--- config.mk ---
export PLATFORM = asap7
export DESIGN_NAME = cic_comb_sequencer_flat
export DESIGN_NICKNAME = d
export VERILOG_FILES = /design/src/rtl/cic_comb_sequencer_if.sv /design/src/rtl/cic_comb_sequencer.sv /design/src/flat_wrapper.sv
export SDC_FILE = /design/constraint.sdc
export NUM_CORES = 1
export LEC_CHECK = 0
export BUFFER_PORTS_ARGS = -buffer_cell BUFx3_ASAP7_75t_R
export CAP_MARGIN = 20
export CORE_MARGIN = 1
export CORE_UTILIZATION = 55
export CORNER = BC
export DETAILED_ROUTE_END_ITERATION = 7
export GPL_ROUTABILITY_DRIVEN = 0
export PLACE_DENSITY = 0.89
export REMOVE_ABC_BUFFERS = 1
export SYNTH_ARGS = -nofsm -noshare
export SYNTH_HDL_FRONTEND = slang
export SYNTH_SLANG_ARGS = --single-unit
--- constraint.sdc ---
# times in ps, capacitances in fF
create_clock -name clk -period 330 [get_ports clk]
set_clock_uncertainty 20 [all_clocks]
set_input_delay 0 -clock clk [delete_from_list [all_inputs] [get_ports clk]]
set_output_delay 0 -clock clk [all_outputs]
set_load 0.5 [all_outputs]
--- src/rtl/cic_comb_sequencer_if.sv ---
// Sample path between decimator, comb chain and CIC output port.
// Latency: none (wires only).
// Backpressure: none; the sequencer drops strobes that arrive while it is busy.
interface cic_comb_sequencer_if #(
    parameter int SAMP_WIDTH = 8
);
    logic [SAMP_WIDTH-1:0] samp_inp_data;
    logic                  samp_inp_str;
    logic [SAMP_WIDTH-1:0] chain_inp_data;
    logic [SAMP_WIDTH-1:0] chain_out_data;
    logic                  summ_rdy_str;
    logic [SAMP_WIDTH-1:0] samp_out_data;
    logic                  samp_out_str;

    // master = decimator/comb-chain side, slave = sequencer
    modport master (
        output samp_inp_data,
        output samp_inp_str,
        output chain_out_data,
        input  chain_inp_data,
        input  summ_rdy_str,
        input  samp_out_data,
        input  samp_out_str
    );

    modport slave (
        input  samp_inp_data,
        input  samp_inp_str,
        input  chain_out_data,
        output chain_inp_data,
        output summ_rdy_str,
        output samp_out_data,
        output samp_out_str
    );
endinterface

--- src/rtl/cic_comb_sequencer.sv ---
// Sequences one sample through an unregistered comb chain: hold, settle, latch, push.
// Latency: strobe cycle 0 -> samp_out_str/summ_rdy_str in cycle CIC_N.
// Backpressure: none; strobes while busy are dropped and counted (sticky overrun).
module cic_comb_sequencer #(
    parameter int SAMP_WIDTH = 8,
    parameter int CIC_N      = 4,
    parameter int DROP_WIDTH = 8
) (
    input  logic                  clk,
    input  logic                  reset_n,
    input  logic                  enable_i,
    input  logic                  clear_i,
    cic_comb_sequencer_if.slave   bus,
    output logic                  busy_o,
    output logic                  overrun_o,
    output logic [DROP_WIDTH-1:0] drop_cnt_o
);

    typedef enum logic [1:0] {
        IDLE   = 2'd0,
        SETTLE = 2'd1,
        LATCH  = 2'd2,
        PUSH   = 2'd3
    } state_t;

    localparam int             CNT_W       = $clog2(CIC_N + 1);
    localparam logic [CNT_W-1:0] SETTLE_LAST = CNT_W'(CIC_N - 2);

    state_t                state_q;
    logic [CNT_W-1:0]      cnt_q;
    logic [SAMP_WIDTH-1:0] chain_inp_q;
    logic [SAMP_WIDTH-1:0] samp_out_q;
    logic                  push_q;
    logic                  busy_q;
    logic                  overrun_q;
    logic                  overrun_d;
    logic [DROP_WIDTH-1:0] drop_cnt_q;
    logic [DROP_WIDTH-1:0] drop_cnt_d;

    always_ff @(posedge clk or negedge reset_n) begin
        if (!reset_n) begin
            state_q     <= IDLE;
            cnt_q       <= '0;
            chain_inp_q <= '0;
            samp_out_q  <= '0;
            push_q      <= 1'b0;
            busy_q      <= 1'b0;
        end else begin
            push_q <= 1'b0;
            case (state_q)
                IDLE: begin
                    if (bus.samp_inp_str && enable_i) begin
                        chain_inp_q <= bus.samp_inp_data;
                        cnt_q       <= CNT_W'(1);
                        busy_q      <= 1'b1;
                        state_q     <= (CIC_N > 2) ? SETTLE : LATCH;
                    end
                end
                SETTLE: begin
                    cnt_q <= cnt_q + CNT_W'(1);
                    if (cnt_q == SETTLE_LAST) begin
                        state_q <= LATCH;
                    end
                end
                LATCH: begin
                    // Ripple has had CIC_N-1 clocks; capture at this closing edge.
                    samp_out_q <= bus.chain_out_data;
                    push_q     <= 1'b1;
                    state_q    <= PUSH;
                end
                PUSH: begin
                    busy_q  <= 1'b0;
                    cnt_q   <= '0;
                    state_q <= IDLE;
                end
                default: begin
                    busy_q  <= 1'b0;
                    cnt_q   <= '0;
                    state_q <= IDLE;
                end
            endcase
        end
    end

    // Overrun ignores enable; clear beats a coincident dropped strobe.
    always_comb begin
        overrun_d  = overrun_q;
        drop_cnt_d = drop_cnt_q;
        if (clear_i) begin
            overrun_d  = 1'b0;
            drop_cnt_d = '0;
        end else if (bus.samp_inp_str && (state_q != IDLE)) begin
            overrun_d = 1'b1;
            if (drop_cnt_q != {DROP_WIDTH{1'b1}}) begin
                drop_cnt_d = drop_cnt_q + DROP_WIDTH'(1);
            end
        end
    end

    always_ff @(posedge clk or negedge reset_n) begin
        if (!reset_n) begin
            overrun_q  <= 1'b0;
            drop_cnt_q <= '0;
        end else begin
            overrun_q  <= overrun_d;
            drop_cnt_q <= drop_cnt_d;
        end
    end

    assign bus.chain_inp_data = chain_inp_q;
    assign bus.samp_out_data  = samp_out_q;
    assign bus.summ_rdy_str   = push_q;
    assign bus.samp_out_str   = push_q;
    assign busy_o             = busy_q;
    assign overrun_o          = overrun_q;
    assign drop_cnt_o         = drop_cnt_q;

endmodule

--- src/flat_wrapper.sv ---
// flat-port wrapper written by rule: the top's interface ports become plain ports
module cic_comb_sequencer_flat 
#(
    parameter int SAMP_WIDTH = 8,
    parameter int CIC_N      = 4,
    parameter int DROP_WIDTH = 8
)
  (clk, reset_n, enable_i, clear_i, busy_o, overrun_o, drop_cnt_o, bus_samp_inp_data, bus_samp_inp_str, bus_chain_out_data, bus_chain_inp_data, bus_summ_rdy_str, bus_samp_out_data, bus_samp_out_str);
  cic_comb_sequencer_if #(.SAMP_WIDTH(SAMP_WIDTH)) bus_i ();
  input  logic clk;
  input  logic reset_n;
  input  logic enable_i;
  input  logic clear_i;
  output logic busy_o;
  output logic overrun_o;
  output logic [DROP_WIDTH-1:0] drop_cnt_o;
  input wire logic [$bits(bus_i.samp_inp_data)-1:0] bus_samp_inp_data;
  input wire logic [$bits(bus_i.samp_inp_str)-1:0] bus_samp_inp_str;
  input wire logic [$bits(bus_i.chain_out_data)-1:0] bus_chain_out_data;
  output wire logic [$bits(bus_i.chain_inp_data)-1:0] bus_chain_inp_data;
  output wire logic [$bits(bus_i.summ_rdy_str)-1:0] bus_summ_rdy_str;
  output wire logic [$bits(bus_i.samp_out_data)-1:0] bus_samp_out_data;
  output wire logic [$bits(bus_i.samp_out_str)-1:0] bus_samp_out_str;
  assign bus_i.samp_inp_data = bus_samp_inp_data;
  assign bus_i.samp_inp_str = bus_samp_inp_str;
  assign bus_i.chain_out_data = bus_chain_out_data;
  assign bus_chain_inp_data = bus_i.chain_inp_data;
  assign bus_summ_rdy_str = bus_i.summ_rdy_str;
  assign bus_samp_out_data = bus_i.samp_out_data;
  assign bus_samp_out_str = bus_i.samp_out_str;
  cic_comb_sequencer #(.SAMP_WIDTH(SAMP_WIDTH), .CIC_N(CIC_N), .DROP_WIDTH(DROP_WIDTH)) u_core (.clk(clk), .reset_n(reset_n), .enable_i(enable_i), .clear_i(clear_i), .bus(bus_i), .busy_o(busy_o), .overrun_o(overrun_o), .drop_cnt_o(drop_cnt_o));
endmodule
==> summary.txt, run 1 <==
Floorplan
  • Initial core utilization: 57.3%
  • Core area: 39.2 um^2
  • Die Area: 70.5 um^2
  • Ports: 49
  • FP Rows: 23
  • Die height: 8.40 um
  • Chip width: 8.40 um

Min path
  • Worst hold path class: primary input to flop
  • Hold Path Depth: 6
  • Hold Path End: u_core.bus.chain_inp_data[5]$_DFFE_PN0P_
  • Hold_sp: bus_samp_inp_data[5]

STA
  • Final WS setup: 119 ps
  • Fin crit share: 64.0%
  • Max-slew headroom: 67.6%
  • Pins over their slew limit: 0
  • Min cycle time layout: 211 ps
  • Hold Vio Cnt, Final: 0
  • Hold Slack: 0.411 ps
  • Slew @ Worst Pin: 104 ps
  • Setup TNS: 0 ps
  • RSZ-0062 raised after global routing: false
  • Final setup violating endpoints: 0
  • Maximum clock frequency: 4730 MHz

Clocking
  • Worst-skew pair later-pin latency: 37 ps
  • Clock Sinks: 32
  • Clock slew at reported path FFs: 22 ps
  • CTS buffer count: 5
  • Clk buf depth: 2
  • TritonCTS clock tree: done
  • H-tree depth: 2
  • CTS root buf: BUFx2

Yosys
  • Yosys reg bits: 32
  • Post-synthesis cell type count: 29
  • Primary FF master, synth: DFFASRHQNx1
  • Ys Warns: 1
  • Register area share after synthesis: 53.9%
  • Synth Cell Area: 22.5 um^2
  • Syn_area_per_cell: 0.146 um^2
  • Ys async rst share: 100%
  • Cells after synthesis: 154

Routing
  • Per-cell routed wire length: 1.61 um
  • DRT Pass-1 Iters: 3
  • Final WL: 579 um
  • Vias/cell: 5.72
  • Routed length on M2: 168 um
  • DRC: 0
  • Vias: 2053
  • Routed wl M3: 317 um
  • DRT antenna net count: 0
  • DR iter-0 viols: 47
  • Routed wl M4: 75 um

Setup path
  • Max stage delay cell, worst path: DFFASRHQNx1
  • Crit-path cells: AND3x1, NOR2x1, AO21x1, BUFx2
  • Reg-to-reg critical path endpoint: u_core.bus.chain_inp_data[4]$_DFFE_PN0P_
  • Setup crit end kind: flop
  • Delay-heaviest family, CP: simple AND/OR/NAND/NOR gates
  • Buffers & Inverters on Critical Path: 1
  • Worst R2R Setup Slack: 119 ps
  • CP required: 345 ps
  • Setup crit start kind: flop
  • Critical R2R Launch: u_core.state_q[0]$_DFFE_PN0P_
  • Worst Path Arrival: 227 ps
  • Worst setup path category: flop to flop
  • Max stage delay on crit path: 69 ps
  • R2R depth: 4
  • CP max FO: 16
  • Crit. path cell count: 4

Cells and area
  • Final Util: 89.4%
  • Most frequent cells in the layout: BUFx2, BUFx3, INVx1, DFFASRHQNx1, TIEHIx1
  • Synthesis-to-finish area growth: 55.9%
  • ANT cells: 0
  • Share of layout cells above drive strength 1: 49.2%
  • Commonest non-fill, non-tap cell in the layout: BUFx2
  • Layout fillers: 141
  • Final Net Count: 334

GRT
  • Vias in the first global route: 2035
  • Gr usage total: 10.9%
  • Global route overflow: 0
  • Largest net degree at the start of global routing: 33
  • First-pass GRT wire length: 938 um

Outcome
  • Status: finished clean

Pwr
  • Worst vdd ir: 5.79 mV
  • Pwr dens: 19100 nW/um^2
  • Leakage: 17.0 nW
  • Power, Total: 0.669 mW

Placement
  • Post-Place Setup Slack: 140 ps
  • Port Buf Inserts: 48
  • Detailed-placement wirelength estimate: 322 um

Job
  • Max-cap violations: 0
[worst max path at each step]
stage	start	end	slack (ps)
2_1_floorplan	u_core.state_q[1]$_DFFE_PN0P_	u_core.drop_cnt_o[4]$_DFFE_PN0P_	147
4_1_cts	u_core.state_q[0]$_DFFE_PN0P_	u_core.bus.chain_inp_data[0]$_DFFE_PN0P_	125
6_report	u_core.state_q[0]$_DFFE_PN0P_	u_core.bus.chain_inp_data[4]$_DFFE_PN0P_	119
5_1_grt	u_core.state_q[0]$_DFFE_PN0P_	u_core.bus.chain_inp_data[4]$_DFFE_PN0P_	113
3_5_place_dp	u_core.state_q[0]$_DFFE_PN0P_	u_core.drop_cnt_o[4]$_DFFE_PN0P_	140
3_3_place_gp	u_core.state_q[0]$_DFFE_PN0P_	u_core.drop_cnt_o[4]$_DFFE_PN0P_	142
[cell type report]
| type | instances | area, um^2 | area share, % |
|---|---|---|---|
| Multi-Input combinational cell | 81 | 8.06 | 23.0 |
| Sequential cell | 32 | 12.1 | 34.6 |
| Clock buffer | 7 | 0.671 | 1.91 |
| Inverter | 33 | 1.44 | 4.11 |
| Tie cell | 32 | 1.40 | 3.99 |
| Tap cell | 46 | 1.34 | 3.82 |
| Timing Repair Buffer | 128 | 10.0 | 28.6 |
[worst min-delay path: stages]
cell and delay, ps:
BUFx2 10, BUFx2 12, BUFx3 11, BUFx2 12, AO21x1 14, BUFx2 12
[logic make-up after synthesis]
| family | count (synthesis) | synth area share [%] |
|---|---|---|
| AND/OR/NAND/NOR | 42 | 18.0 |
| buffers and inverters | 40 | 10.0 |
| AO/OA/AOI/OAI | 37 | 16.4 |
| flip-flops | 32 | 53.9 |
| XOR/XNOR | 2 | 1.49 |
| other | 1 | 0.194 |
[cell usage after synthesis (all sizes together) (2+ instances only)]
| cell | count | area share, % |
|---|---|---|
| INV | 33 | 6.4 |
| DFFASRHQN | 32 | 54 |
| AO21 | 23 | 9.0 |
| NOR2 | 15 | 5.8 |
| OR3 | 8 | 3.1 |
| BUF | 7 | 3.6 |
| AND2 | 5 | 2.5 |
| AOI21 | 5 | 2.6 |
| AND3 | 4 | 1.7 |
| NAND2 | 4 | 1.8 |
| OA21 | 4 | 1.8 |
| OA211 | 2 | 1.0 |
| OR4 | 2 | 0.91 |
[metal layers]
layer	share of wire, %	vias up	global-route usage, %
M1	-	771	-
M2	29	1078	20.0
M6	0	0	0
M7	0	-	0
M3	55	180	25.3
M5	3.3	0	2.96
M4	13	24	4.38
[flip-flops by register name (all words and copies together) (netlist names)]
signal,cells
u_core.cnt_q,3
u_core.bus.samp_out_data,8
u_core.state_q,2
u_core.bus.chain_inp_data,8
u_core.overrun_o,1
u_core.busy_o,1
u_core.bus.samp_out_str,1
u_core.drop_cnt_o,8
[what timing repair did]
item                                   in CTS  in global routing
endpoints found under the hold margin      61                  1
gates resized for setup                     0                  0
hold buffers                               79                  1
setup buffers                               0                  0
[per-stage QoR]
step,cell area (um^2),std cells
final,35.1,359
after global routing,35.1,359
after CTS,35.0,358
after detailed placement,28.6,272
after global placement,28.6,272
after floorplan,23.0,178
[where the power goes]
part           switching (mW)  internal, mW  leakage, nW  total, mW
combinational           0.128         0.196         12.9      0.324
sequential             0.0523         0.201         3.54      0.253
clock                  0.0477        0.0446        0.489     0.0922
Power figures use the tool's default switching activity.
==> run 2, diff against run 1 <==
CORE_UTILIZATION = 47   (was 55)
PLACE_DENSITY = 0.81   (was 0.89)
clock period = 180 ps   (was 330 ps; I/O delays follow)
==> run 2 against run 1 <==
- the flow now finishes with violations (hold timing)
- first-iteration DRC count fell by 21%
- sequential share of layout area fell by 1.1 points
- core utilization fell by 11 points
- flip-flop and latch count did not move
- critical path type unchanged
- largest power group unchanged
==> summary.txt, run 2 (same netlist as run 1, synthesis figures left out) <==
Floorplan
  • FP Rows: 25 (+8.7%)
  • Initial core utilization: 48.6% (-8.7 points)
  • Core area: 46.3 um^2 (+18%)
  • Die Area: 79.5 um^2 (+13%)
  • Ports: 49 (unchanged)
  • Chip width: 8.92 um (+6.2%)
  • Die height: 8.92 um (+6.2%)

Clocking
  • Clock Sinks: 32 (unchanged)
  • Worst-skew pair later-pin latency: 36 ps (about the same)
  • CTS resizes: 0 (unchanged)
  • H-tree depth: 2 (unchanged)
  • CTS root buf: BUFx2
  • Clock slew at reported path FFs: 21 ps (about the same)
  • CTS buffer count: 5 (unchanged)
  • Clk buf depth: 2 (unchanged)
  • TritonCTS clock tree: done

Placement
  • Cell Area, Placed: 29.5 um^2 (+3.4%)
  • Placed cells: 285 (+4.8%)
  • Port Buf Inserts: 48 (unchanged)
  • Detailed-placement wirelength estimate: 315 um (-2.2%)
  • Post-Place Setup Slack: 6.09 ps (-134 ps)

Routing
  • DR iter-0 viols: 37 (-21%)
  • Final WL: 524 um (-9.5%)
  • DRT Pass-1 Iters: 3 (unchanged)
  • Per-cell routed wire length: 1.40 um (-13%)
  • Vias: 1964 (-4.3%)
  • DRT antenna net count: 0 (unchanged)
  • Routed wl M3: 272 um (-14%)
  • Routed wl M4: 52 um (-31%)
  • Routed length on M2: 175 um (+4.2%)
  • DRC: 0 (unchanged)
  • Vias/cell: 5.25 (-8.2%)

Setup path
  • Buffers & Inverters on Critical Path: 0 (-1)
  • Worst R2R Setup Slack: 3 ps (-116 ps)
  • CP max FO: 6 (-10)
  • Reg-to-reg critical path endpoint: u_core.drop_cnt_o[4]$_DFFE_PN0P_
  • CP required: 186 ps (-159 ps)
  • CP Capture Point: u_core.drop_cnt_o[4]$_DFFE_PN0P_
  • Delay-heaviest family, CP: simple AND/OR/NAND/NOR gates
  • Setup crit end kind: flop
  • Setup crit start kind: flop
  • Max stage delay on crit path: 48 ps (-20 ps)
  • Crit. path cell count: 4 (unchanged)
  • Crit-path cells: OR5x1, AND4x2, NAND2x1, AND3x2
  • Critical R2R Launch: u_core.drop_cnt_o[6]$_DFFE_PN0P_
  • Worst Path Arrival: 184 ps (-43 ps)
  • Max stage delay cell, worst path: DFFASRHQNx1
  • R2R depth: 4 (unchanged)
  • Worst setup path category: flop to flop
  • Critical path launch point: u_core.drop_cnt_o[6]$_DFFE_PN0P_

STA
  • Hold Vio Cnt, Final: 2 (+2)
  • Final WS setup: 2.74 ps (-116 ps)
  • Fin crit share: 98.5% (+34 points)
  • Final setup violating endpoints: 0 (unchanged)
  • Pins over their slew limit: 0 (unchanged)
  • Slew @ Worst Pin: 109 ps (+5.08 ps)
  • Max-slew headroom: 66.0% (-1.6 points)
  • Maximum clock frequency: 5640 MHz (+19%)
  • Min cycle time layout: 177 ps (-34.1 ps)
  • Hold Slack: -0.326 ps (-0.737 ps)

Cells and area
  • Commonest non-fill, non-tap cell in the layout: BUFx2
  • Final Net Count: 345 (+3.3%)
  • Most frequent cells in the layout: BUFx2, BUFx3, INVx1, DFFASRHQNx1, TIEHIx1
  • Synthesis-to-finish area growth: 60.9%
  • Post-route cell area: 36.2 um^2 (+3.2%)
  • Post-route insts no fill: 374 (+4.2%)
  • ANT cells: 0 (unchanged)
  • Final Util: 78.2% (-11 points)
  • Layout fillers: 210 (+49%)
  • Share of layout cells above drive strength 1: 50.9% (+1.7 points)

GRT
  • Global route overflow: 0 (unchanged)
  • First-pass GRT wire length: 861 um (-8.2%)
  • Largest net degree at the start of global routing: 33 (unchanged)
  • Gr usage total: 8.56% (-2.3 points)
  • Vias in the first global route: 1924 (-5.5%)

Pwr
  • Worst vdd ir: 6.14 mV (+6.1%)
  • Leakage: 18.4 nW (+8.6%)
  • Pwr dens: 32100 nW/um^2 (+68%)

Outcome
  • Failing checks: hold timing
  • Status: finished with violations

Job
  • Max-cap violations: 0 (unchanged)

Min path
  • Worst hold path class: primary input to async pin
-- run 2: cell types whose count changed in the layout (fill, tap and decap cells not counted) --
cell	before	now
BUFx3	48	57
BUFx6f	0	1
BUFx2	86	87
-- run 2: area by class of cell --
cell class / instances / area (um^2) / area share [%]
tie: 32 / 1.40 / 3.87
inverter: 33 / 1.44 / 3.99
clock buffer: 7 / 0.671 / 1.85
tap: 50 / 1.46 / 4.03
sequential: 32 / 12.1 / 33.5
multi-input combinational: 81 / 8.06 / 22.3
timing repair buffer: 139 / 11.0 / 30.5
-- run 2: metal layers --
layer | global-route usage (%) | vias to the layer above | share of wire [%]
M1 | - | 793 | -
M2 | 17.2 | 1037 | 33
M3 | 18.3 | 107 | 52
M4 | 3.20 | 25 | 9.9
M5 | 2.91 | 2 | 4.4
M6 | 0 | 0 | 0
M7 | 0 | - | 0
-- run 2: worst register-to-register path, stage by stage (launching register included) --
cell         delay [ps]
DFFASRHQNx1          48
OR5x1                38
AND4x2               24
NAND2x1              14
AND3x2               22
-- run 2: per-stage QoR --
stage	setup TNS, ps	total power, mW
after floorplan	-6.36	0.758
after global placement	0	0.940
after detailed placement	0	0.947
after CTS	0	1.16
after global routing	-1.12	1.20
final	0	1.16
-- run 2: how the worst min path moves through the flow --
stage / from / to / slack, ps / cells after the start
after floorplan: reset_n / u_core.bus.chain_inp_data[0]$_DFFE_PN0P_ / -37 / 0
after global placement: reset_n / u_core.bus.chain_inp_data[5]$_DFFE_PN0P_ / -10 / 1
after detailed placement: reset_n / u_core.bus.chain_inp_data[5]$_DFFE_PN0P_ / -10 / 1
after CTS: bus_chain_out_data[3] / u_core.bus.samp_out_data[3]$_DFFE_PN0P_ / 0.03 / 6
after global routing: bus_chain_out_data[0] / u_core.bus.samp_out_data[0]$_DFFE_PN0P_ / 0.5 / 6
final: reset_n / u_core.bus.chain_inp_data[1]$_DFFE_PN0P_ / -0.3 / 5
-- run 2: repair_timing --
action / 4_1_cts / 5_1_grt
hold buffers: 80 / 1
hold endpoints to repair: 62 / 1
setup buffers: 0 / 1
endpoints found under the setup margin: 0 / 1
-- run 2: power breakdown --
| part | switching (mW) | leakage, nW | total, mW | internal [mW] |
|---|---|---|---|---|
| registers | 0.0752 | 3.54 | 0.443 | 0.368 |
| clock network | 0.0863 | 0.489 | 0.168 | 0.0818 |
| logic | 0.223 | 14.4 | 0.550 | 0.328 |
| total | 0.384 | 18.4 | 1.16 | 0.777 |
==> run 3, diff against run 2 <==
CORE_UTILIZATION = 49   (was 47)
CTS_BUF_LIST = BUFx8_ASAP7_75t_R   (was not set)
PLACE_DENSITY = 0.84   (was 0.81)
clock period = 158 ps   (was 180 ps; I/O delays follow)
==> run 3 against run 2 <==
- the flow finishes with violations (setup timing)
- flip-flop and latch count did not move
- sequential share of layout area down 2.2 points
- critical path depth unchanged
- clock power grew 56%
- core utilization up 11 points
- non-clock buffer count up 7
- largest power group unchanged
- register-to-register slack worse by 16 ps
- maximum frequency increased by 3.4%
==> summary.txt, run 3 (same netlist as run 1, synthesis figures left out) <==
Clocking
  • CTS buffer count: 5 (unchanged)
  • Clock Sinks: 32 (unchanged)
  • Clk buf depth: 2 (unchanged)
  • Clock slew at reported path FFs: 11 ps (-10 ps)
  • Worst-skew pair later-pin latency: 35 ps (about the same)
  • TritonCTS clock tree: done
  • H-tree depth: 2 (unchanged)
  • CTS root buf: BUFx8

Routing
  • Final WL: 670 um (+28%)
  • Per-cell routed wire length: 1.75 um (+25%)
  • Vias/cell: 5.73 (+9.1%)
  • DR iter-0 viols: 26 (-30%)
  • DRT Pass-1 Iters: 4 (+1)
  • DRT antenna net count: 0 (unchanged)
  • Routed wl M3: 377 um (+39%)
  • Routed length on M2: 196 um (+12%)
  • Highest Signal Layer: M5
  • DRC: 0 (unchanged)
  • Routed wl M4: 67 um (+29%)
  • Vias: 2189 (+11%)

Setup path
  • R2R depth: 4 (unchanged)
  • Critical R2R Launch: u_core.state_q[0]$_DFFE_PN0P_
  • Reg-to-reg critical path endpoint: u_core.drop_cnt_o[6]$_DFFE_PN0P_
  • Worst Path Arrival: 173 ps (-11 ps)
  • CP required: 160 ps (-27 ps)
  • Setup crit start kind: flop
  • Worst R2R Setup Slack: -13 ps (-16 ps)
  • Worst setup path category: flop to flop
  • Setup crit end kind: flop
  • CP max FO: 6 (unchanged)

Cells and area
  • Final Net Count: 354 (+2.6%)
  • Post-route insts no fill: 382 (+2.1%)
  • Layout fillers: 153 (-27%)
  • Register area: 12.1 um^2 (unchanged)
  • ANT cells: 0 (unchanged)
  • Post-route cell area: 38.7 um^2 (+6.9%)
  • Multi-input logic area: 9.20 um^2 (+14%)
  • Commonest non-fill, non-tap cell in the layout: BUFx2
  • Most frequent cells in the layout: BUFx2, BUFx3, DFFASRHQNx1, TIEHIx1, INVx1
  • Synthesis-to-finish area growth: 72.1%
  • Share of layout cells above drive strength 1: 56.9% (+6.0 points)

Floorplan
  • Die Area: 77.0 um^2 (-3.2%)
  • Ports: 49 (unchanged)
  • FP Rows: 24 (-4.0%)
  • Core area: 43.4 um^2 (-6.3%)
  • Die height: 8.78 um (-1.6%)
  • Initial core utilization: 51.8% (+3.2 points)
  • Chip width: 8.78 um (-1.6%)

STA
  • Max-slew headroom: 67.9% (+1.9 points)
  • Min cycle time layout: 171 ps (-5.88 ps)
  • Hold Vio Cnt, Final: 0 (-2)
  • RSZ-0062 raised after global routing: true
  • Setup TNS: -165 ps (-165 ps)
  • Pins over their slew limit: 0 (unchanged)
  • Maximum clock frequency: 5830 MHz (+3.4%)
  • Fin crit share: 108% (+10 points)
  • Final setup violating endpoints: 22 (+22)
  • Final WS setup: -13.4 ps (-16.1 ps)
  • Slew @ Worst Pin: 103 ps (-6.15 ps)

Pwr
  • Power, Total: 1.57 mW (+35%)
  • Worst vdd ir: 9.36 mV (+52%)
  • Leakage: 21.4 nW (+16%)
  • Pwr dens: 40500 nW/um^2 (+26%)

Min path
  • Worst hold path class: primary input to flop
  • Hold_sp: clear_i
  • Hold Path End: u_core.drop_cnt_o[7]$_DFFE_PN0P_
  • Hold Path Depth: 6

Placement
  • Port Buf Inserts: 48 (unchanged)
  • Placed cells: 289 (+1.4%)
  • Cell Area, Placed: 30.0 um^2 (+1.6%)
  • Detailed-placement wirelength estimate: 326 um (+3.7%)

Outcome
  • Failing checks: setup timing
  • Status: finished with violations

GRT
  • First-pass GRT wire length: 946 um (+9.9%)
  • Vias in the first global route: 2049 (+6.5%)
  • Largest net degree at the start of global routing: 33 (unchanged)
  • Global route overflow: 0 (unchanged)
  • Gr usage total: 9.86% (+1.3 points)

Job
  • Max-cap violations: 0 (unchanged)
## run 3: final cells by class
| class | instances | area share [%] |
|---|---|---|
| Sequential cell | 32 | 31.3 |
| Timing Repair Buffer | 146 | 31.1 |
| Multi-Input combinational cell | 83 | 23.8 |
| Inverter | 33 | 3.88 |
| Tap cell | 48 | 3.62 |
| Tie cell | 32 | 3.62 |
| Clock buffer | 5 | 2.26 |
| Clock inverter | 3 | 0.452 |
## run 3: power by group
group | total [mW] | internal [mW] | switching, mW | leakage [nW]
clock network | 0.262 | 0.150 | 0.113 | 0.859
logic | 0.775 | 0.457 | 0.318 | 17.0
registers | 0.531 | 0.422 | 0.109 | 3.54
total | 1.57 | 1.03 | 0.539 | 21.4
## run 3: how the worst max path moves through the flow
stage	depth (start not counted)	endpoint	startpoint	slack, ps
2_1_floorplan	4	u_core.drop_cnt_o[4]$_DFFE_PN0P_	u_core.state_q[1]$_DFFE_PN0P_	-25
3_3_place_gp	4	u_core.drop_cnt_o[4]$_DFFE_PN0P_	u_core.drop_cnt_o[6]$_DFFE_PN0P_	-10
3_5_place_dp	4	u_core.drop_cnt_o[4]$_DFFE_PN0P_	u_core.drop_cnt_o[6]$_DFFE_PN0P_	-12
4_1_cts	4	u_core.drop_cnt_o[4]$_DFFE_PN0P_	u_core.drop_cnt_o[6]$_DFFE_PN0P_	-10
5_1_grt	4	u_core.drop_cnt_o[6]$_DFFE_PN0P_	u_core.state_q[0]$_DFFE_PN0P_	-15
6_report	4	u_core.drop_cnt_o[6]$_DFFE_PN0P_	u_core.state_q[0]$_DFFE_PN0P_	-13
## run 3: timing repair
item,in CTS,in global routing
cloned,3,0
setup endpoints to repair,25,25
pin swaps,9,4
hold buffers,75,0
resized for setup,8,14
setup buffers,7,1
hold endpoints to repair,61,0
## run 3: stage by stage
stage | hold slack [ps] | worst slack (ps) | utilization [%]
2_1_floorplan | -36.9 | -25.0 | -
3_3_place_gp | -10.1 | -9.98 | 69.2
3_5_place_dp | -10.0 | -11.7 | 69.2
4_1_cts | 1.48 | -9.69 | 87.4
5_1_grt | 4.25 | -15.2 | 89.2
6_report | 4.27 | -13.4 | 89.2
## run 3: routing by layer
metal,GRT usage (%),vias to the layer above
M1,-,814
M2,19.1,1172
M3,21.4,172
M4,4.18,31
M5,3.25,0
M6,0,0
M7,0,-
## run 3: critical path: stages, from the launching register on
cell	delay [ps]
DFFASRHQNx1	49
NAND2x2	14
AND4x2	36
AO21x1	16
AND3x2	20
